This run uses the ASAP7 PDK with modified .lib files. The gates' delay, capacitance and power values were changed, so the results differ from those of the original ASAP7. The other PDK files (.lef, .gds, wire RC) are unchanged.

==> src/rtl/c5_mult.sv <==
// Multi-cycle multiply/divide unit with HI/LO result registers (shift-add / restoring division).
// Optional feature macro: C5_MULT_DIVIDE_EN enables DIVIDE and SIGNED_DIVIDE.

module c5_adder #(
  parameter int WIDTH = 32
) (
  input  logic [WIDTH-1:0] I_a,
  input  logic [WIDTH-1:0] I_b,
  input  logic             I_cin,
  output logic [WIDTH:0]   O_result
);
  assign O_result = {1'b0, I_a} + {1'b0, I_b} + {{WIDTH{1'b0}}, I_cin};
endmodule

module c5_mult #(
  parameter int WIDTH = 32
) (
  input  logic             I_clk,
  input  logic             I_reset,
  input  logic [WIDTH-1:0] I_a,
  input  logic [WIDTH-1:0] I_b,
  input  logic [3:0]       I_func,
  output logic [WIDTH-1:0] O_c,
  output logic             O_pause,
  output logic             O_busy
);
  localparam int CW = $clog2(WIDTH) + 1;
  localparam logic [3:0] F_READ_LO = 4'd1, F_READ_HI = 4'd2, F_WRITE_LO = 4'd3,
                         F_WRITE_HI = 4'd4, F_MULT = 4'd5, F_SMULT = 4'd6,
                         F_DIV = 4'd7, F_SDIV = 4'd8;

  typedef enum logic [1:0] {S_IDLE, S_RUN, S_FIX} state_t;

  state_t           state_q, state_d;
  logic [CW-1:0]    cnt_q, cnt_d;
  logic [WIDTH-1:0] hi_q, hi_d, lo_q, lo_d, op_q, op_d;
  logic             sgn_q, sgn_d;
  logic [WIDTH-1:0] add_a, add_b;
  logic             add_cin;
  logic [WIDTH:0]   add_res;
  logic [2*WIDTH-1:0] prod_neg;
  logic             a_neg, b_neg;
  logic [WIDTH-1:0] a_mag, b_mag;

  c5_adder #(.WIDTH(WIDTH)) u_adder (
    .I_a(add_a), .I_b(add_b), .I_cin(add_cin), .O_result(add_res)
  );

`ifdef C5_MULT_DIVIDE_EN
  logic div_q, div_d, rsgn_q, rsgn_d;
  logic no_borrow;
  // Shifted remainder is WIDTH+1 bits; its top bit (hi_q MSB) guarantees no borrow.
  assign add_a     = div_q ? {hi_q[WIDTH-2:0], lo_q[WIDTH-1]} : hi_q;
  assign add_b     = div_q ? ~op_q : (lo_q[0] ? op_q : '0);
  assign add_cin   = div_q;
  assign no_borrow = hi_q[WIDTH-1] | add_res[WIDTH];
`else
  assign add_a   = hi_q;
  assign add_b   = lo_q[0] ? op_q : '0;
  assign add_cin = 1'b0;
`endif

  assign prod_neg = '0 - {hi_q, lo_q};
  assign a_neg    = (I_func == F_SMULT || I_func == F_SDIV) && I_a[WIDTH-1];
  assign b_neg    = (I_func == F_SMULT || I_func == F_SDIV) && I_b[WIDTH-1];
  assign a_mag    = a_neg ? '0 - I_a : I_a;
  assign b_mag    = b_neg ? '0 - I_b : I_b;

  assign O_busy  = (state_q != S_IDLE);
  assign O_pause = (I_func == F_READ_LO || I_func == F_READ_HI) && O_busy;
  assign O_c     = (I_func == F_READ_LO) ? lo_q : (I_func == F_READ_HI) ? hi_q : '0;

  always_comb begin
    state_d = state_q;
    cnt_d   = cnt_q;
    hi_d    = hi_q;
    lo_d    = lo_q;
    op_d    = op_q;
    sgn_d   = sgn_q;
`ifdef C5_MULT_DIVIDE_EN
    div_d   = div_q;
    rsgn_d  = rsgn_q;
`endif
    case (state_q)
      S_RUN: begin
`ifdef C5_MULT_DIVIDE_EN
        if (div_q) begin
          hi_d = no_borrow ? add_res[WIDTH-1:0] : {hi_q[WIDTH-2:0], lo_q[WIDTH-1]};
          lo_d = {lo_q[WIDTH-2:0], no_borrow};
        end else
`endif
        begin
          hi_d = add_res[WIDTH:1];
          lo_d = {add_res[0], lo_q[WIDTH-1:1]};
        end
        cnt_d = cnt_q - 1'b1;
        if (cnt_q == CW'(1)) state_d = S_FIX;
      end
      S_FIX: begin
`ifdef C5_MULT_DIVIDE_EN
        if (div_q) begin
          if (sgn_q)  lo_d = '0 - lo_q;
          if (rsgn_q) hi_d = '0 - hi_q;
        end else
`endif
        if (sgn_q) {hi_d, lo_d} = prod_neg;
        state_d = S_IDLE;
      end
      default: ;
    endcase

    // Commands override the datapath; any write or start aborts a running op.
    case (I_func)
      F_WRITE_LO: begin lo_d = I_a; hi_d = hi_q; state_d = S_IDLE; cnt_d = '0; end
      F_WRITE_HI: begin hi_d = I_a; lo_d = lo_q; state_d = S_IDLE; cnt_d = '0; end
      F_MULT, F_SMULT: begin
        op_d    = a_mag;
        hi_d    = '0;
        lo_d    = b_mag;
        sgn_d   = a_neg ^ b_neg;
        cnt_d   = CW'(WIDTH);
        state_d = S_RUN;
`ifdef C5_MULT_DIVIDE_EN
        div_d   = 1'b0;
        rsgn_d  = 1'b0;
`endif
      end
`ifdef C5_MULT_DIVIDE_EN
      F_DIV, F_SDIV: begin
        op_d    = b_mag;
        hi_d    = '0;
        lo_d    = a_mag;
        sgn_d   = a_neg ^ b_neg;
        rsgn_d  = a_neg;
        div_d   = 1'b1;
        cnt_d   = CW'(WIDTH);
        state_d = S_RUN;
      end
`endif
      default: ;
    endcase
  end

  always_ff @(posedge I_clk) begin
    if (I_reset) begin
      state_q <= S_IDLE;
      cnt_q   <= '0;
      hi_q    <= '0;
      lo_q    <= '0;
      op_q    <= '0;
      sgn_q   <= 1'b0;
`ifdef C5_MULT_DIVIDE_EN
      div_q   <= 1'b0;
      rsgn_q  <= 1'b0;
`endif
    end else begin
      state_q <= state_d;
      cnt_q   <= cnt_d;
      hi_q    <= hi_d;
      lo_q    <= lo_d;
      op_q    <= op_d;
      sgn_q   <= sgn_d;
`ifdef C5_MULT_DIVIDE_EN
      div_q   <= div_d;
      rsgn_q  <= rsgn_d;
`endif
    end
  end
endmodule

==> config.mk <==
export PLATFORM = asap7
export DESIGN_NAME = c5_mult
export DESIGN_NICKNAME = d
export VERILOG_FILES = /design/src/rtl/c5_mult.sv
export SDC_FILE = /design/constraint.sdc
export NUM_CORES = 1
export LEC_CHECK = 0
export BC_NLDM_LIB_FILES = /design/modified/asap7sc7p5t_AO_RVT_FF_nldm_211120.lib /design/modified/asap7sc7p5t_INVBUF_RVT_FF_nldm_220122.lib /design/modified/asap7sc7p5t_OA_RVT_FF_nldm_211120.lib /design/modified/asap7sc7p5t_SIMPLE_RVT_FF_nldm_211120.lib /design/modified/asap7sc7p5t_SEQ_RVT_FF_nldm_220123.lib
export BUFFER_PORTS_ARGS = -buffer_cell BUFx2_ASAP7_75t_R
export CAP_MARGIN = 10
export CORE_ASPECT_RATIO = 2
export CORE_MARGIN = 1
export CORE_UTILIZATION = 65
export CORNER = BC
export CTS_BUF_LIST = BUFx8_ASAP7_75t_R
export DETAILED_ROUTE_END_ITERATION = 6
export HOLD_SLACK_MARGIN = 10.0
export MAX_ROUTING_LAYER = M5
export PLACE_DENSITY = 0.87
export SYNTH_ARGS = -nofsm -noshare
export SYNTH_HDL_FRONTEND = slang
export SYNTH_SLANG_ARGS = --single-unit
==> constraint.sdc <==
# times in ps, capacitances in fF
create_clock -name I_clk -period 1170 [get_ports I_clk]
set_clock_uncertainty 20 [all_clocks]
set_input_delay 117 -clock I_clk [delete_from_list [all_inputs] [get_ports I_clk]]
set_output_delay 117 -clock I_clk [all_outputs]
set_load 5 [all_outputs]
==> asap7_excerpts/config.mk <==
# From asap7/config.mk (excerpt)
# A value set with ?= is a default, which the design's own settings replace.
export DONT_USE_CELLS          = *x1p*_ASAP7* *xp*_ASAP7*
export DONT_USE_CELLS          += SDF* ICG*
export IO_PLACER_H             ?= M4
export IO_PLACER_V             ?= M5
export MIN_ROUTING_LAYER       ?= M2
export MIN_CLK_ROUTING_LAYER   ?= M4
export MAX_ROUTING_LAYER       ?= M7
==> asap7_excerpts/tech.lef <==
# From asap7/lef/asap7_tech_1x_201209.lef (excerpt)
LAYER M1
  TYPE ROUTING ;
  DIRECTION VERTICAL ;
  PITCH 0.036 ;
  WIDTH 0.018 ;
END M1
LAYER M2
  TYPE ROUTING ;
  DIRECTION HORIZONTAL ;
  WIDTH 0.018 ;
  PITCH 0.045 0.036 ;
END M2
LAYER M3
  TYPE ROUTING ;
  DIRECTION VERTICAL ;
  PITCH 0.036 ;
  WIDTH 0.018 ;
END M3
LAYER M4
  TYPE ROUTING ;
  DIRECTION HORIZONTAL ;
  PITCH 0.048 ;
  WIDTH 0.024 ;
END M4
LAYER M5
  TYPE ROUTING ;
  DIRECTION VERTICAL ;
  PITCH 0.048 ;
  WIDTH 0.024 ;
END M5
LAYER M6
  TYPE ROUTING ;
  DIRECTION HORIZONTAL ;
  PITCH 0.064 ;
  WIDTH 0.032 ;
END M6
LAYER M7
  TYPE ROUTING ;
  DIRECTION VERTICAL ;
  PITCH 0.064 ;
  WIDTH 0.032 ;
  TYPE ROUTING ;
  DIRECTION VERTICAL ;
END M7
# From asap7/lef/asap7sc7p5t_28_R_1x_220121a.lef (excerpt)
SITE asap7sc7p5t
  CLASS CORE ;
  SIZE 0.054 BY 0.270 ;
END asap7sc7p5t
==> asap7_excerpts/setRC.tcl <==
# From asap7/setRC.tcl (excerpt)
# kohm/um and fF/um, for estimates until the routed wires are extracted.
set_layer_rc -layer M2 -resistance 4.62311E-02 -capacitance 1.84542E-01
set_layer_rc -layer M3 -resistance 3.63251E-02 -capacitance 1.53955E-01
set_layer_rc -layer M4 -resistance 2.03083E-02 -capacitance 1.89434E-01
set_layer_rc -layer M5 -resistance 1.93005E-02 -capacitance 1.71593E-01
set_layer_rc -layer M6 -resistance 1.18619E-02 -capacitance 1.76146E-01
set_layer_rc -layer M7 -resistance 1.25311E-02 -capacitance 1.47030E-01
set_wire_rc -signal -resistance 3.23151E-02 -capacitance 1.73323E-01
set_wire_rc -clock -resistance 5.13971E-02 -capacitance 1.44549E-01
==> asap7_excerpts/modified/cells.lib <==
/* modified .lib: these are not the original PDK's values */
/* Excerpt of the modified library that the flow read. It holds, for a selection of cell families,
   the type with the most total area after synthesis (run 1). Some cells of the worst setup path
   after synthesis (run 1) are included. Delay tables are given for some arcs of that path, cut to
   the rows and columns near its slews and loads. Of an arc's conditions, only those that set its
   delay on the path are kept. The other tables are samples, cut to their first index points. All
   files have the units and conditions of the first. Other cells, attributes and tables are omitted.
   */
/* /design/modified/asap7sc7p5t_AO_RVT_FF_nldm_211120.lib (modified) */
library (asap7sc7p5t_AO_RVT_FF_nldm_211120) {
  delay_model : table_lookup;
  capacitive_load_unit (1,ff);
  leakage_power_unit : "1pW";
  time_unit : "1ps";
  voltage_unit : "1V";
  nom_voltage : 0.77;
  lu_table_template (delay_template_7x7_x1) {
    variable_1 : input_net_transition;
    variable_2 : total_output_net_capacitance;
  }
  cell (AO21x1_ASAP7_75t_R) {
    area : 0.08748;
    leakage_power () {
      value : 138.606;
    }
    pin (Y) {
      direction : output;
      function : "(A1 * A2) + (B)";
      timing () {
        related_pin : "A2";
        timing_sense : positive_unate;
        timing_type : combinational;
        cell_rise (delay_template_7x7_x1) {
          index_1 ("5, 10, 20");
          index_2 ("1.44, 2.88");
          values ( \
            "17.5931, 22.4734", \
            "19.2484, 24.1336", \
            "21.9193, 26.839" \
          );
        }
      }
    }
    pin (A1) {
      direction : input;
      capacitance : 0.403005;
    }
    pin (A2) {
      direction : input;
      capacitance : 0.412212;
    }
    pin (B) {
      direction : input;
      capacitance : 0.412401;
    }
  }
}
/* /design/modified/asap7sc7p5t_INVBUF_RVT_FF_nldm_220122.lib (modified) */
library (asap7sc7p5t_INVBUF_RVT_FF_nldm_211120) {
  lu_table_template (delay_template_7x7_x1) {
    variable_1 : input_net_transition;
    variable_2 : total_output_net_capacitance;
  }
  power_lut_template (power_template_7x7_x1) {
    variable_1 : input_transition_time;
    variable_2 : total_output_net_capacitance;
  }
  cell (BUFx2_ASAP7_75t_R) {
    area : 0.0729;
    leakage_power () {
      value : 195.702;
    }
    pin (Y) {
      direction : output;
      function : "A";
      timing () {
        related_pin : "A";
        timing_sense : positive_unate;
        timing_type : combinational;
        cell_rise (delay_template_7x7_x1) {
          index_1 ("5, 10, 20, 40");
          index_2 ("2.88, 5.76, 11.52, 23.04");
          values ( \
            "14.9943, 19.0544, 26.7368, 41.8392", \
            "16.5151, 20.5776, 28.2587, 43.3569", \
            "19.2062, 23.2585, 30.9384, 46.0473", \
            "22.9522, 27.0178, 34.771, 49.8865" \
          );
        }
      }
      internal_power () {
        related_pin : "A";
        rise_power (power_template_7x7_x1) {
          index_1 ("5, 10");
          index_2 ("1.44, 2.88");
          values ( \
            "0.14645, 0.153133", \
            "0.142066, 0.147885" \
          );
        }
      }
    }
    pin (A) {
      direction : input;
      capacitance : 0.577042;
    }
  }
  cell (INVx1_ASAP7_75t_R) {
    area : 0.04374;
    leakage_power () {
      value : 47.2935;
    }
    pin (Y) {
      direction : output;
      function : "!A";
      timing () {
        related_pin : "A";
        timing_sense : negative_unate;
        timing_type : combinational;
        cell_rise (delay_template_7x7_x1) {
          index_1 ("40, 80, 160");
          index_2 ("1.44, 2.88, 5.76");
          values ( \
            "16.0016, 22.2983, 31.8329", \
            "21.6218, 30.0154, 42.8514", \
            "29.4375, 40.621, 58.1356" \
          );
        }
      }
    }
    pin (A) {
      direction : input;
      capacitance : 0.69739;
    }
  }
}
/* /design/modified/asap7sc7p5t_OA_RVT_FF_nldm_211120.lib (modified) */
library (asap7sc7p5t_OA_RVT_FF_nldm_211120) {
  lu_table_template (delay_template_7x7_x1) {
    variable_1 : input_net_transition;
    variable_2 : total_output_net_capacitance;
  }
  cell (OA211x2_ASAP7_75t_R) {
    area : 0.11664;
    leakage_power () {
      value : 143.93;
    }
    pin (Y) {
      direction : output;
      function : "(A1 * B * C) + (A2 * B * C)";
      timing () {
        related_pin : "C";
        timing_sense : positive_unate;
        timing_type : combinational;
        when : "(A1 * A2 * B)";
        cell_fall (delay_template_7x7_x1) {
          index_1 ("5, 10");
          index_2 ("1.44, 2.88");
          values ( \
            "31.7581, 35.1563", \
            "33.5446, 36.9583" \
          );
        }
      }
    }
    pin (A1) {
      direction : input;
      capacitance : 0.454579;
    }
    pin (A2) {
      direction : input;
      capacitance : 0.479152;
    }
    pin (B) {
      direction : input;
      capacitance : 0.367094;
    }
    pin (C) {
      direction : input;
      capacitance : 0.375699;
    }
  }
}
/* /design/modified/asap7sc7p5t_SIMPLE_RVT_FF_nldm_211120.lib (modified) */
library (asap7sc7p5t_SIMPLE_RVT_FF_nldm_250407) {
  lu_table_template (delay_template_7x7) {
    variable_1 : input_net_transition;
    variable_2 : total_output_net_capacitance;
  }
  power_lut_template (power_template_7x7) {
    variable_1 : input_transition_time;
    variable_2 : total_output_net_capacitance;
  }
  cell (AND3x1_ASAP7_75t_R) {
    area : 0.08748;
    cell_leakage_power : 114.134;
    leakage_power () {
      value : 114.134;
    }
    pin (Y) {
      direction : output;
      function : "(A * B * C)";
      timing () {
        related_pin : "A";
        timing_sense : positive_unate;
        timing_type : combinational;
        cell_rise (delay_template_7x7) {
          index_1 ("5, 10");
          index_2 ("0.72, 1.44, 2.88");
          values ( \
            "19.562, 22.7413, 28.1702", \
            "21.1215, 24.2831, 29.7036" \
          );
        }
      }
    }
    pin (A) {
      direction : input;
      capacitance : 0.463859;
    }
    pin (B) {
      direction : input;
      capacitance : 0.434837;
    }
    pin (C) {
      direction : input;
      capacitance : 0.458246;
    }
  }
  cell (FAx1_ASAP7_75t_R) {
    area : 0.20412;
    pin (CON) {
      direction : output;
      function : "(!A * !B) + (!A * !CI) + (!B * !CI)";
      timing () {
        related_pin : "CI";
        timing_sense : negative_unate;
        timing_type : combinational;
        when : "(A * !B)";
        cell_fall (delay_template_7x7) {
          index_1 ("5, 10, 20");
          index_2 ("0.72, 1.44");
          values ( \
            "14.8354, 18.9397", \
            "16.7921, 20.9284", \
            "20.716, 24.983" \
          );
        }
      }
    }
    pin (SN) {
      direction : output;
      function : "(A * B * !CI) + (A * !B * CI) + (!A * B * CI) + (!A * !B * !CI)";
    }
    pin (A) {
      direction : input;
      capacitance : 1.369;
    }
    pin (B) {
      direction : input;
      capacitance : 1.50213;
    }
    pin (CI) {
      direction : input;
      capacitance : 1.10636;
    }
  }
  cell (MAJx2_ASAP7_75t_R) {
    area : 0.13122;
    cell_leakage_power : 140.326;
    leakage_power () {
      value : 140.326;
    }
    pin (Y) {
      direction : output;
      function : "(A * B) + (A * C) + (B * C)";
    }
    pin (A) {
      direction : input;
      capacitance : 0.44226;
    }
    pin (B) {
      direction : input;
      capacitance : 0.837969;
    }
    pin (C) {
      direction : input;
      capacitance : 0.72163;
    }
  }
  cell (NAND2x1_ASAP7_75t_R) {
    area : 0.08748;
    cell_leakage_power : 135.092;
    leakage_power () {
      value : 135.092;
    }
    pin (Y) {
      direction : output;
      function : "(!A) + (!B)";
      timing () {
        related_pin : "A";
        timing_sense : negative_unate;
        timing_type : combinational;
        cell_rise (delay_template_7x7) {
          index_1 ("5, 10, 20");
          index_2 ("0.72, 1.44");
          values ( \
            "7.75494, 9.7572", \
            "9.39398, 11.4082", \
            "12.2943, 14.6909" \
          );
        }
      }
    }
    pin (A) {
      direction : input;
      capacitance : 1.03582;
    }
    pin (B) {
      direction : input;
      capacitance : 1.03733;
    }
  }
  cell (NOR2x1_ASAP7_75t_R) {
    area : 0.08748;
    cell_leakage_power : 72.9379;
    leakage_power () {
      value : 72.9379;
    }
    pin (Y) {
      direction : output;
      function : "(!A * !B)";
      timing () {
        related_pin : "A";
        timing_sense : negative_unate;
        timing_type : combinational;
        cell_rise (delay_template_7x7) {
          index_1 ("5, 10, 20");
          index_2 ("0.72, 1.44, 2.88");
          values ( \
            "6.24663, 7.9858, 11.3874", \
            "7.36866, 9.16334, 12.5819", \
            "8.8142, 10.9539, 14.7526" \
          );
        }
      }
    }
    pin (A) {
      direction : input;
      capacitance : 0.751714;
    }
    pin (B) {
      direction : input;
      capacitance : 0.761891;
    }
  }
  cell (OR3x1_ASAP7_75t_R) {
    area : 0.08748;
    cell_leakage_power : 77.9032;
    leakage_power () {
      value : 77.9032;
    }
    pin (Y) {
      direction : output;
      function : "(A) + (B) + (C)";
    }
    pin (A) {
      direction : input;
      capacitance : 0.660232;
    }
    pin (B) {
      direction : input;
      capacitance : 0.619319;
    }
    pin (C) {
      direction : input;
      capacitance : 0.652731;
    }
  }
  cell (OR4x1_ASAP7_75t_R) {
    area : 0.10206;
    pin (Y) {
      direction : output;
      function : "(A) + (B) + (C) + (D)";
      timing () {
        related_pin : "D";
        timing_sense : positive_unate;
        timing_type : combinational;
        cell_fall (delay_template_7x7) {
          index_1 ("5, 10, 20");
          index_2 ("0.72, 1.44, 2.88");
          values ( \
            "24.7131, 27.5044, 32.0702", \
            "25.4842, 28.2736, 32.8345", \
            "26.9452, 29.7422, 34.303" \
          );
        }
      }
    }
    pin (A) {
      direction : input;
      capacitance : 0.663499;
    }
    pin (B) {
      direction : input;
      capacitance : 0.619781;
    }
    pin (C) {
      direction : input;
      capacitance : 0.618457;
    }
    pin (D) {
      direction : input;
      capacitance : 0.636747;
    }
  }
  cell (XNOR2x2_ASAP7_75t_R) {
    area : 0.16038;
    cell_leakage_power : 179.063;
    leakage_power () {
      value : 179.063;
    }
    pin (Y) {
      direction : output;
      function : "(A * B) + (!A * !B)";
      timing () {
        related_pin : "A";
        timing_sense : non_unate;
        timing_type : combinational;
        cell_rise (delay_template_7x7) {
          index_1 ("5, 10");
          index_2 ("1.44, 2.88, 5.76");
          values ( \
            "24.8824, 27.6032, 32.4882", \
            "26.2688, 28.9962, 33.8762" \
          );
        }
      }
      internal_power () {
        related_pin : "B";
        rise_power (power_template_7x7) {
          index_1 ("5, 10, 20");
          index_2 ("1.44, 2.88");
          values ( \
            "1.12751, 1.1453", \
            "1.11674, 1.13347", \
            "1.11021, 1.12727" \
          );
        }
      }
    }
    pin (A) {
      direction : input;
      capacitance : 0.714278;
    }
    pin (B) {
      direction : input;
      capacitance : 0.669464;
    }
  }
}
/* /design/modified/asap7sc7p5t_SEQ_RVT_FF_nldm_220123.lib (modified) */
library (asap7sc7p5t_SEQ_RVT_FF_nldm_220123) {
  lu_table_template (delay_template_7x7) {
    variable_1 : input_net_transition;
    variable_2 : total_output_net_capacitance;
  }
  power_lut_template (passive_power_template_7x1) {
    variable_1 : input_transition_time;
  }
  cell (DFFHQNx1_ASAP7_75t_R) {
    area : 0.2916;
    leakage_power () {
      value : 174.81;
    }
    pin (QN) {
      direction : output;
      function : "IQN";
      timing () {
        related_pin : "CLK";
        timing_sense : non_unate;
        timing_type : rising_edge;
        cell_rise (delay_template_7x7) {
          index_1 ("5, 10");
          index_2 ("0.72, 1.44, 2.88");
          values ( \
            "55.6956, 61.1922, 70.1793", \
            "58.2909, 63.7218, 72.7191" \
          );
        }
      }
    }
    pin (CLK) {
      direction : input;
      capacitance : 0.354967;
      internal_power () {
        when : "(!D * !QN)";
        fall_power (passive_power_template_7x1) {
          index_1 ("5, 10");
          values ( \
            "0.70804, 0.702325" \
          );
        }
      }
    }
    pin (D) {
      direction : input;
      capacitance : 0.422518;
    }
    ff (IQN,IQNN) {
      clocked_on : "CLK";
      next_state : "!D";
    }
  }
}
(results with the modified .lib)
# == Cells and area after synthesis (run 1), for the excerpt's cell types ==
# synth_cells_by_type
cell_type,n,area_um2
DFFHQNx1,105,30.618
XNOR2x2,142,22.774
BUFx2,195,14.216
NAND2x1,127,11.110
OA211x2,90,10.498
AO21x1,104,9.098
AND3x1,81,7.086
NOR2x1,57,4.986
OR3x1,57,4.986
INVx1,96,4.199
OR4x1,31,3.164
MAJx2,16,2.100
FAx1,1,0.204
other types (32),527,64.925
all cells,1629,189.963

# == Cell delays on the worst setup path before layout (run 1) ==
# Ideal clock, no wire load.
# synth_launch
path_kind,reg-to-reg
launch_clk_at_ps,0.0
# synth_path_arcs
cell_type,pins,edges,input_transition_ps,load_cap_fF,arc_delay_ps,out_arrival_ps
DFFHQNx1,CLK -> QN,rise -> rise,0.0,2.12,62.9,62.9
BUFx2,A -> Y,rise -> rise,35.3,6.40,27.0,89.9
BUFx2,A -> Y,rise -> rise,22.2,7.71,26.3,116.2
BUFx2,A -> Y,rise -> rise,25.6,5.21,23.5,139.7
BUFx2,A -> Y,rise -> rise,18.6,6.04,23.3,163.0
BUFx2,A -> Y,rise -> rise,20.7,7.66,25.9,188.9
OR2x2,A -> Y,rise -> rise,25.4,1.10,18.8,207.7
FAx1,CI -> CON,rise -> fall,7.8,1.41,19.9,227.6
INVx1,A -> Y,fall -> rise,44.5,1.99,19.1,246.7
OA21x2,A2 -> Y,rise -> rise,23.4,0.54,21.5,268.2
OA21x2,A2 -> Y,rise -> rise,8.6,0.82,17.7,285.9
AO21x1,A2 -> Y,rise -> rise,8.1,2.32,21.6,307.5
AOI21x1,A1 -> Y,rise -> fall,20.2,3.27,19.2,326.7
OA211x2,A1 -> Y,fall -> fall,25.7,1.40,31.2,357.9
OR4x1,D -> Y,fall -> fall,13.0,0.37,24.6,382.4
OA211x2,C -> Y,fall -> fall,7.8,0.45,30.4,412.9
OA211x2,A1 -> Y,fall -> fall,10.3,0.58,25.5,438.3
BUFx2,A -> Y,fall -> fall,10.6,0.42,13.5,451.9
# synth_capture
arrival_ps,451.9
t_required_ps,1141.1
slack_ps,689.2

(results with the modified .lib)
==> results of run 1 <==
==> cell type report <==
cell class / instances / area, µm² / share of cell area
timing repair buffer: 108 / 7.95 / 0.0416
inverter: 96 / 4.20 / 0.0220
sequential: 105 / 30.6 / 0.161
multi-input combinational: 1230 / 141 / 0.737
clock inverter: 7 / 0.627 / 0.00329
clock buffer: 9 / 1.57 / 0.00825
tap: 178 / 5.19 / 0.0272
==> flip-flops by register name (all words and copies together), names as in the netlist <==
register and count:
add_a 32, lo_q 32, op_q 32, cnt_q 6
state_q 2, sgn_q 1
==> cells by family after synthesis <==
logic type,count (synthesis),synth area share
AOI/OAI and AO/OA,491,0.306
xor gates and xnor gates,190,0.161
adders and majority gates,17,0.0121
buffers and inverters,294,0.0986
DFF,105,0.161
and+or+nand+nor,532,0.261
==> cells in the mapped netlist, types with 16 or more instances <==
library cell and number:
AND2x2 62, AND3x1 81, AND4x1 31, AO21x1 104, AO221x1 28, AO222x2 16, AOI21x1 35, BUFx2 195
DFFHQNx1 105, INVx1 96, MAJx2 16, NAND2x1 127, NOR2x1 57, OA211x2 90, OA21x2 99, OAI21x1 23
OAI22x1 36, OR2x2 38, OR3x1 57, OR4x1 31, OR5x1 17, XNOR2x2 142, XOR2x2 46
==> metrics by stage <==
stage | cells | power [mW] | utilization | worst slack [ps]
after floorplan | 1629 | 0.314 | - | 689
after global routing | 1733 | 0.415 | 0.659 | 548
after global placement | 1717 | 0.333 | 0.652 | 528
after detailed placement | 1717 | 0.335 | 0.652 | 521
after CTS | 1733 | 0.402 | 0.659 | 569
final | 1733 | 0.406 | 0.659 | 555
==> critical path, stage by stage <==
cell      delay (ps)
BUFx2             15
INVx1             14
AND3x1            55
OAI21x1           18
BUFx3             59
AND3x1            85
AOI221x1         128
OA211x2           92
AOI211x1          13
==> cell usage in the layout, fill, tap and decap left out, types with 62 or more instances in the layout <==
master,n
AND2x2,62
AND3x1,81
AO21x1,103
BUFx2,103
DFFHQNx1,104
INVx1,96
NAND2x1,127
OA211x2,90
OA21x2,99
XNOR2x2,142
==> power by group through the flow <==
stage | clock (mW) | sequential [mW] | combinational, mW
floorplan | 0 | 0.163 | 0.151
global placement | 0 | 0.180 | 0.153
detailed placement | 0 | 0.180 | 0.155
CTS | 0.0705 | 0.176 | 0.156
global route | 0.0739 | 0.178 | 0.163
finish | 0.0713 | 0.177 | 0.158
==> layer usage <==
metal	GRT usage	wire [µm]	vias up
M5	0.0476	214	0
M2	0.305	1350	8374
M7	-	0	-
M1	-	-	5645
M6	-	0	0
M3	0.362	2640	1338
M4	0.0254	564	162
==> how the worst max path moves through the flow <==
stage | from | end | slack [ps] | depth (start not counted)
after floorplan | lo_q[0] | add_a[19] | 689 | 17
after global placement | I_func[1] | lo_q[23] | 528 | 11
after detailed placement | I_func[1] | lo_q[19] | 521 | 11
after CTS | I_func[3] | lo_q[20] | 569 | 9
after global routing | I_func[3] | lo_q[17] | 548 | 9
final | I_func[3] | lo_q[3] | 555 | 9
==> impl_results.md, run 1 <==
* Synthesized area at 190 µm²
* CP arrival at 615 ps
* Cells after Synth at 1629
* Power density cells at 2130 nW/µm²
* Vias at 15500
* Fmax at 1.63 GHz
* Final Hold Fails at 0
* Critical Path Source Type: input port
* Setup tns final at 0 ps
* CTS Root Cell: BUFx8
* Total wire length at 4.77 mm
* Ant diodes at 0
* Hpwl dp at 3.58 mm
* Worst-Margin Slew at 243 ps
* Final nets at 1621
* Cell depth of the worst flop-to-flop path at 6
* Area leader, netlist: DFFHQNx1
* Total GRT Usage at 0.201
* Part of the power in registers at 0.435
* Slew Limit Fails at 0
* CTS tree: built
* RSZ-0062 raised after global routing: false
* Worst VDD drop at 826 µV
* Pre-Repair DR Iteration Count at 4
* Leak at 189 nW
* Top cells by area, synth: DFFHQNx1 16%, XNOR2x2 12%, BUFx2 7.5%
* Final setup vio count at 0
* Gpl congestion at 0.640
* I/O Buffers at 103
* Yosys warns at 1
* Hold Crit Start: op_q[31]
* Vias in the first global route at 13900
* Comb power frac at 0.390
* Antenna viol nets, final at 0
* Period utilization at 0.525
* Worst Path Required at 1171 ps
* Crit path max fanout at 71
* Primary FF master, synth: DFFHQNx1
* Post-synth ARST share at 0
* Die height at 26.2 µm
* Reg-to-reg endpoint: lo_q[3]
* # H-tree levels at 3
* Slew HR at 0.240
* Clk sinks at 105
* Area share of the largest cell type after synthesis at 0.161
* Clk pwr share at 0.175
* Total congestion overflow at 0
* # rows at 89
* First-pass GRT wire length at 7.20 mm
* Hold depth at 2
* Net Switching at 0.143 mW
* R2r setup slk at 607 ps
* Kind of critical path: in2reg
* CTS Buf Count at 9
* Hold slack at 54.7 ps
* Largest net degree at the start of global routing at 72
* Crit path capture type: flop
* Synth unique cells at 45
* I/O pins at 104
* Die width at 14.1 µm
* Worst-path clk slew at 15 ps
* Sw Ratio at 0.353
* 1st-iter DRT viols at 570
* DR WL/cell at 2.75 µm
* Longest Clk Path Bufs at 2
* Worst hold-check path type: reg2reg
* DR vias/cell at 8.95
* RR Startpoint: state_q[1]
* Design area at 191 µm²
* Hold Buf Count CTS at 0
* Placeable Area at 289 µm²
* Min-Delay Endpoint: op_q[31]
* Worst-Skew Late Latency at 44 ps
* Cts repair resizes at 0
* Tmin final at 615 ps
* Drt drc at 0
* Status: complete, no violations
* Layout cell share with drive strength beyond 1 at 0.425
* Postcts setup bufs at 0
* Die Area at 369 µm²
* Net Count, Synth at 1700
* Total placed instance area at 189 µm²
* FF+latch count, synth at 105
* Fill count at 1518
* Maxcap violations at 0
* Area growth syn-to-layout at 0.445%
* Syn_area_per_cell at 0.117 µm²
* Initial Util at 0.656
* P_int at 0.263 mW
* Seq/Total Area, Yosys at 0.161
(Power assumes the default switching activity.)
==> run 2: changes to the inputs <==
CORE_UTILIZATION = 57   (was 65)
PLACE_DENSITY = 0.81   (was 0.87)
clock period = 500 ps   (was 1170 ps; I/O delays follow)
(results with the modified .lib)
==> run 2 against run 1 <==
Against the previous run:
- cell area up 2.5%
- critical path depth unchanged
- global-route usage down 1.2 points
- via count up 1.5%
- cell count up 3.8%
- combinational power rose to 2.6 times the previous value
- die area up 12%
- sequential share of layout area down 0.38 points
- clock power up 120%
- critical endpoint is now add_a[24]
- largest cell class unchanged
- largest power group is now combinational logic
==> impl_results.md, run 2 (synthesis gave the netlist of run 1 again) <==
* Worst-path clk slew at 13 ps (-2 ps)
* Antenna viol nets, final at 0 (unchanged)
* Worst-Margin Slew at 173 ps (-70.0 ps)
* Min-Delay Endpoint: op_q[0]
* Status: complete, no violations
* Layout cell share with drive strength beyond 1 at 0.442 (+0.0171)
* I/O Buffers at 103 (unchanged)
* DR WL/cell at 2.84 µm (+3.2%)
* Longest Clk Path Bufs at 2 (unchanged)
* Critical Path Source Type: flop
* Hpwl dp at 3.88 mm (+8.5%)
* Drt drc at 0 (unchanged)
* Kind of critical path: reg2reg
* CP arrival at 479 ps (-137 ps)
* Crit path max fanout at 83 (+17%)
* Slew HR at 0.459 (+0.219)
* Largest net degree at the start of global routing at 84 (+17%)
* Dpl ws at 54.2 ps (-467 ps)
* Post-Layout Cell Count at 1798 (+3.8%)
* Clk sinks at 105 (unchanged)
* I/O pins at 104 (unchanged)
* Leak at 200 nW (+6.2%)
* Wl on M2 at 1.46 mm (+8.3%)
* Initial Util at 0.576 (-0.0802)
* Worst-Skew Late Latency at 44 ps (about the same)
* Fill count at 1751 (+15%)
* Worst hold-check path type: in2reg
* FF/Latch Area at 30.6 µm² (unchanged)
* Pre-Repair DR Iteration Count at 4 (unchanged)
* Placed Instances at 1773 (+3.3%)
* Commonest cells after routing, fill and taps aside: 142 x XNOR2x2, 127 x NAND2x1, 112 x BUFx2
* Period utilization at 0.934
* Hold depth at 2 (unchanged)
* Final Hold Fails at 0 (unchanged)
* Vias at 15800 (+1.5%)
* Ant diodes at 0 (unchanged)
* Slew Limit Fails at 0 (unchanged)
* Total GRT Usage at 0.189 (-0.0123)
* Fmax at 2.14 GHz
* Die Area at 415 µm² (+12%)
* First-pass GRT wire length at 7.64 mm (+6.2%)
* Final nets at 1674 (+3.3%)
* Power density cells at 4840 nW/µm² (+130%)
* Core Util, Final at 0.593 (-0.0664)
* Gpl congestion at 0.690 (+7.8%)
* Commonest non-fill, non-tap cell in the layout: XNOR2x2
* # rows at 95 (+6.7%)
* Total congestion overflow at 0 (unchanged)
* CTS tree: built
* Reg-to-reg endpoint: add_a[24]
* Routed wl M4 at 555 µm (-1.6%)
* DR vias/cell at 8.76 (-2.2%)
* Cell depth of the worst flop-to-flop path at 9 (+3)
* Setup ws final at 32.9 ps (-523 ps)
* Area of the multi-input gates at 141 µm² (unchanged)
* CTS Buf Count at 9 (unchanged)
* RR Startpoint: lo_q[0]
* Maxcap violations at 0 (unchanged)
* Pwr Total at 0.947 mW (+130%)
* R2r setup slk at 33 ps (-574 ps)
* Worst Path Required at 512 ps (-659 ps)
* M3 wire length at 2.82 mm (+7.0%)
* Setup tns final at 0 ps (unchanged)
* Cts repair resizes at 0 (unchanged)
* Final setup vio count at 0 (unchanged)
* RSZ-0062 raised after global routing: false
* Area growth syn-to-layout at 2.91%
* # H-tree levels at 3 (unchanged)
* Tmin final at 467 ps
* Vias in the first global route at 14400 (+3.7%)
* Die height at 27.8 µm (+6.3%)
* 1st-iter DRT viols at 431 (-24%)
* Total wire length at 5.10 mm (+7.0%)
* Placeable Area at 330 µm² (+14%)
* Hold Crit Start: I_a[0]
* CTS Root Cell: BUFx8
* Die width at 14.9 µm (+5.8%)
* Crit path capture type: flop
* Worst VDD drop at 1690 µV (+100%)
-- run 2: critical path, cell delays in order, from the launching register on --
cell and delay, ps:
DFFHQNx3 82, BUFx6f 27, INVx1 74, AND4x1 45
AOI221x1 30, AO221x1 37, OA211x2 39, OAI21x1 13
AND3x1 22, OA211x2 22
-- run 2: per-stage QoR --
| stage | area (µm²) | hold slack, ps |
|---|---|---|
| 6_report | 195 | 13.4 |
| 5_1_grt | 195 | 11.8 |
| 4_1_cts | 195 | 11.6 |
| 3_5_place_dp | 193 | 49.8 |
| 3_3_place_gp | 193 | 48.9 |
| 2_1_floorplan | 190 | 29.8 |
-- run 2: power by group --
part | leakage, nW | internal (mW) | switching (mW) | total (mW)
clock network | 3.39 | 0.0558 | 0.0991 | 0.155
logic | 177 | 0.210 | 0.196 | 0.405
registers | 19.9 | 0.347 | 0.0396 | 0.386
-- run 2: worst max-delay path by stage --
stage / end / start / cells past startpoint / slack (ps)
floorplan: add_a[19] / lo_q[0] / 17 / 19
CTS: add_a[29] / lo_q[1] / 9 / 62
detailed placement: add_a[29] / lo_q[1] / 9 / 54
global route: add_a[24] / lo_q[0] / 9 / 37
global placement: add_a[29] / lo_q[1] / 9 / 61
finish: add_a[24] / lo_q[0] / 9 / 33
-- run 2: cell type report --
class	instances	share of cell area
Multi-Input combinational cell	1230	0.719
Sequential cell	105	0.157
Timing Repair Buffer	161	0.0640
Tap cell	190	0.0283
Inverter	96	0.0215
Clock buffer	9	0.00805
Clock inverter	7	0.00201
-- run 2: routing by layer --
layer  up-vias  GRT usage  part of all wire
M1        5749          -                 -
M4         177     0.0221              0.11
M7           -          -                 0
M6           0          -                 0
M3        1264      0.346              0.55
M2        8560      0.274              0.29
M5           0     0.0540             0.051
-- run 2: repair_timing --
action                    in CTS  in global routing
setup buffers                  0                  0
hold buffers                   9                  0
hold endpoints to repair       9                  0
==> run 3: changes to the inputs <==
MAX_ROUTING_LAYER = default   (was M5)
(results with the modified .lib)
==> run 3 against run 2 <==
Against the previous run:
- first-iteration DRC count grew 3.9%
- core utilization grew 0.18 points
- worst setup slack gained 34 ps
- sequential power is essentially flat
- cell count grew 0.22%
- non-clock buffer count grew 4
- combinational power is essentially flat
- wire length shrank 1.9%
- critical path depth grew 1
- global-route usage shrank 4.7 points
- register-to-register slack gained 34 ps
- flip-flop and latch count is the same
- critical endpoint is now add_a[28]
- largest cell class unchanged
- highest routed layer unchanged
==> impl_results.md, run 3 (synthesis gave the netlist of run 1 again) <==
* Status: complete, no violations
* Area growth syn-to-layout at 3.22%
* Worst-path clk slew at 13 ps (about the same)
* Pre-Repair DR Iteration Count at 4 (unchanged)
* Clk sinks at 105 (unchanged)
* Largest net degree at the start of global routing at 66 (-21%)
* Ant diodes at 0 (unchanged)
* Final nets at 1678 (+0.24%)
* Cell depth of the worst flop-to-flop path at 10 (+1)
* Highest Signal Layer: M5
* Total congestion overflow at 0 (unchanged)
* Die Area at 415 µm² (unchanged)
* DR WL/cell at 2.78 µm (-2.2%)
* Commonest cells after routing, fill and taps aside: 142 x XNOR2x2, 127 x NAND2x1, 112 x BUFx2
* Antenna viol nets, final at 0 (unchanged)
* Fmax at 2.31 GHz (+7.8%)
* # rows at 95 (unchanged)
* Worst Path Required at 522 ps (+10 ps)
* Die width at 14.9 µm (unchanged)
* Final Hold Fails at 0 (unchanged)
* # H-tree levels at 3 (unchanged)
* Pwr Total at 0.957 mW (+1.1%)
* Worst VDD drop at 1770 µV (+4.5%)
* Design area at 196 µm² (+0.31%)
* First-pass GRT wire length at 7.47 mm (-2.3%)
* Total GRT Usage at 0.142 (-0.0474)
* Placeable Area at 330 µm² (unchanged)
* Core Util, Final at 0.595 (+0.00181)
* Postcts setup bufs at 0 (unchanged)
* Total placed instance area at 193 µm² (+0.21%)
* Initial Util at 0.576 (unchanged)
* Tmin final at 433 ps (-33.6 ps)
* Die height at 27.8 µm (unchanged)
* RSZ-0062 raised after global routing: false
* Setup crit start: lo_q[0]
* Worst-Skew Late Latency at 44 ps (about the same)
* Hpwl dp at 3.89 mm (+0.24%)
* RR Startpoint: lo_q[0]
* M3 wire length at 2.81 mm (-0.50%)
* Wl on M2 at 1.37 mm (-6.3%)
* 1st-iter DRT viols at 448 (+3.9%)
* R2r setup slk at 67 ps (+34 ps)
* Slew Limit Fails at 0 (unchanged)
* Commonest non-fill, non-tap cell in the layout: XNOR2x2
* Gpl congestion at 0.587 (-15%)
* I/O Buffers at 103 (unchanged)
* Longest Clk Path Bufs at 2 (unchanged)
* Leak at 202 nW (+0.67%)
* Critical Path Source Type: flop
* CTS tree: built
* CTS Buf Count at 9 (unchanged)
* Crit path max fanout at 65 (-22%)
* Routed wl M4 at 600 µm (+8.1%)
* Period utilization at 0.867 (-0.0673)
* Power density cells at 4880 nW/µm² (+0.79%)
* CP arrival at 455 ps (-24 ps)
* Crit path capture type: flop
* Worst Setup EP: add_a[28]
* Layout cell share with drive strength beyond 1 at 0.445 (+0.00262)
* Slew HR at 0.434 (-0.0249)
* I/O pins at 104 (unchanged)
* Vias in the first global route at 14200 (-1.3%)
* Maxcap violations at 0 (unchanged)
* Reg-to-reg endpoint: add_a[28]
* Total wire length at 5.00 mm (-1.9%)
* Worst hold-check path type: in2reg
* Drt drc at 0 (unchanged)
* Kind of critical path: reg2reg
* CTS Root Cell: BUFx8
* Worst-Margin Slew at 181 ps (+7.96 ps)
* Setup tns final at 0 ps (unchanged)
* Vias at 15800 (+0.15%)
* Hold slack at 13.6 ps (+0.176 ps)
* DR vias/cell at 8.75 (about the same)
* Final setup vio count at 0 (unchanged)
run 3: changes by cell type in the layout (fill, tap and decap cells not counted):
cell	delta
INVx2	-2
INVx4	+1
BUFx3	+3
BUFx6f	+1
INVx1	-2
INVx5	+3
run 3: what timing repair did:
action / in CTS / in global routing
endpoints found under the hold margin: 9 / 0
gates resized for setup: 0 / 0
hold buffers: 9 / 0
run 3: worst min path at each step:
stage	start	to	slack (ps)	cells past startpoint
after CTS	I_a[0]	op_q[0]	11	2
after global routing	I_a[0]	op_q[0]	11	2
after floorplan	I_a[18]	add_a[18]	30	2
final	I_a[0]	op_q[0]	14	2
after detailed placement	I_a[18]	add_a[18]	50	3
after global placement	op_q[31]	op_q[31]	48	2
run 3: final cells by class:
type | instances | area (µm²)
multi-input combinational | 1230 | 141
clock inverter | 7 | 0.583
tap | 190 | 5.54
inverter | 96 | 4.20
timing repair buffer | 165 | 12.9
sequential | 105 | 30.6
fill | 1798 | 134
clock buffer | 9 | 1.57
run 3: power by group:
group	leakage, nW	total [mW]	internal, mW	switching (mW)
sequential	19.9	0.385	0.346	0.0384
combinational	178	0.406	0.211	0.194
clock	3.70	0.166	0.0582	0.108
run 3: worst max-delay path, cell delays in order, from the launching register on:
cell and delay [ps]:
DFFHQNx3 96, BUFx6f 30, NOR2x1 21, XNOR2x2 38, AO32x1 34, AO22x1 39
AOI22x1 26, NAND2x1 8, OA211x2 32, OA211x2 32, AO21x1 17
run 3: per-stage QoR:
stage / setup slack (ps) / instances
final: 66.6 / 1802
after floorplan: 19.2 / 1629
after global placement: 79.4 / 1777
after CTS: 85.7 / 1802
after global routing: 70.8 / 1802
after detailed placement: 76.7 / 1777
run 3: routing by layer:
layer,global-route usage,vias to the layer above
M7,0,-
M6,0,0
M5,0.0454,0
M4,0.0209,161
M3,0.342,1260
M2,0.270,8594
M1,-,5758
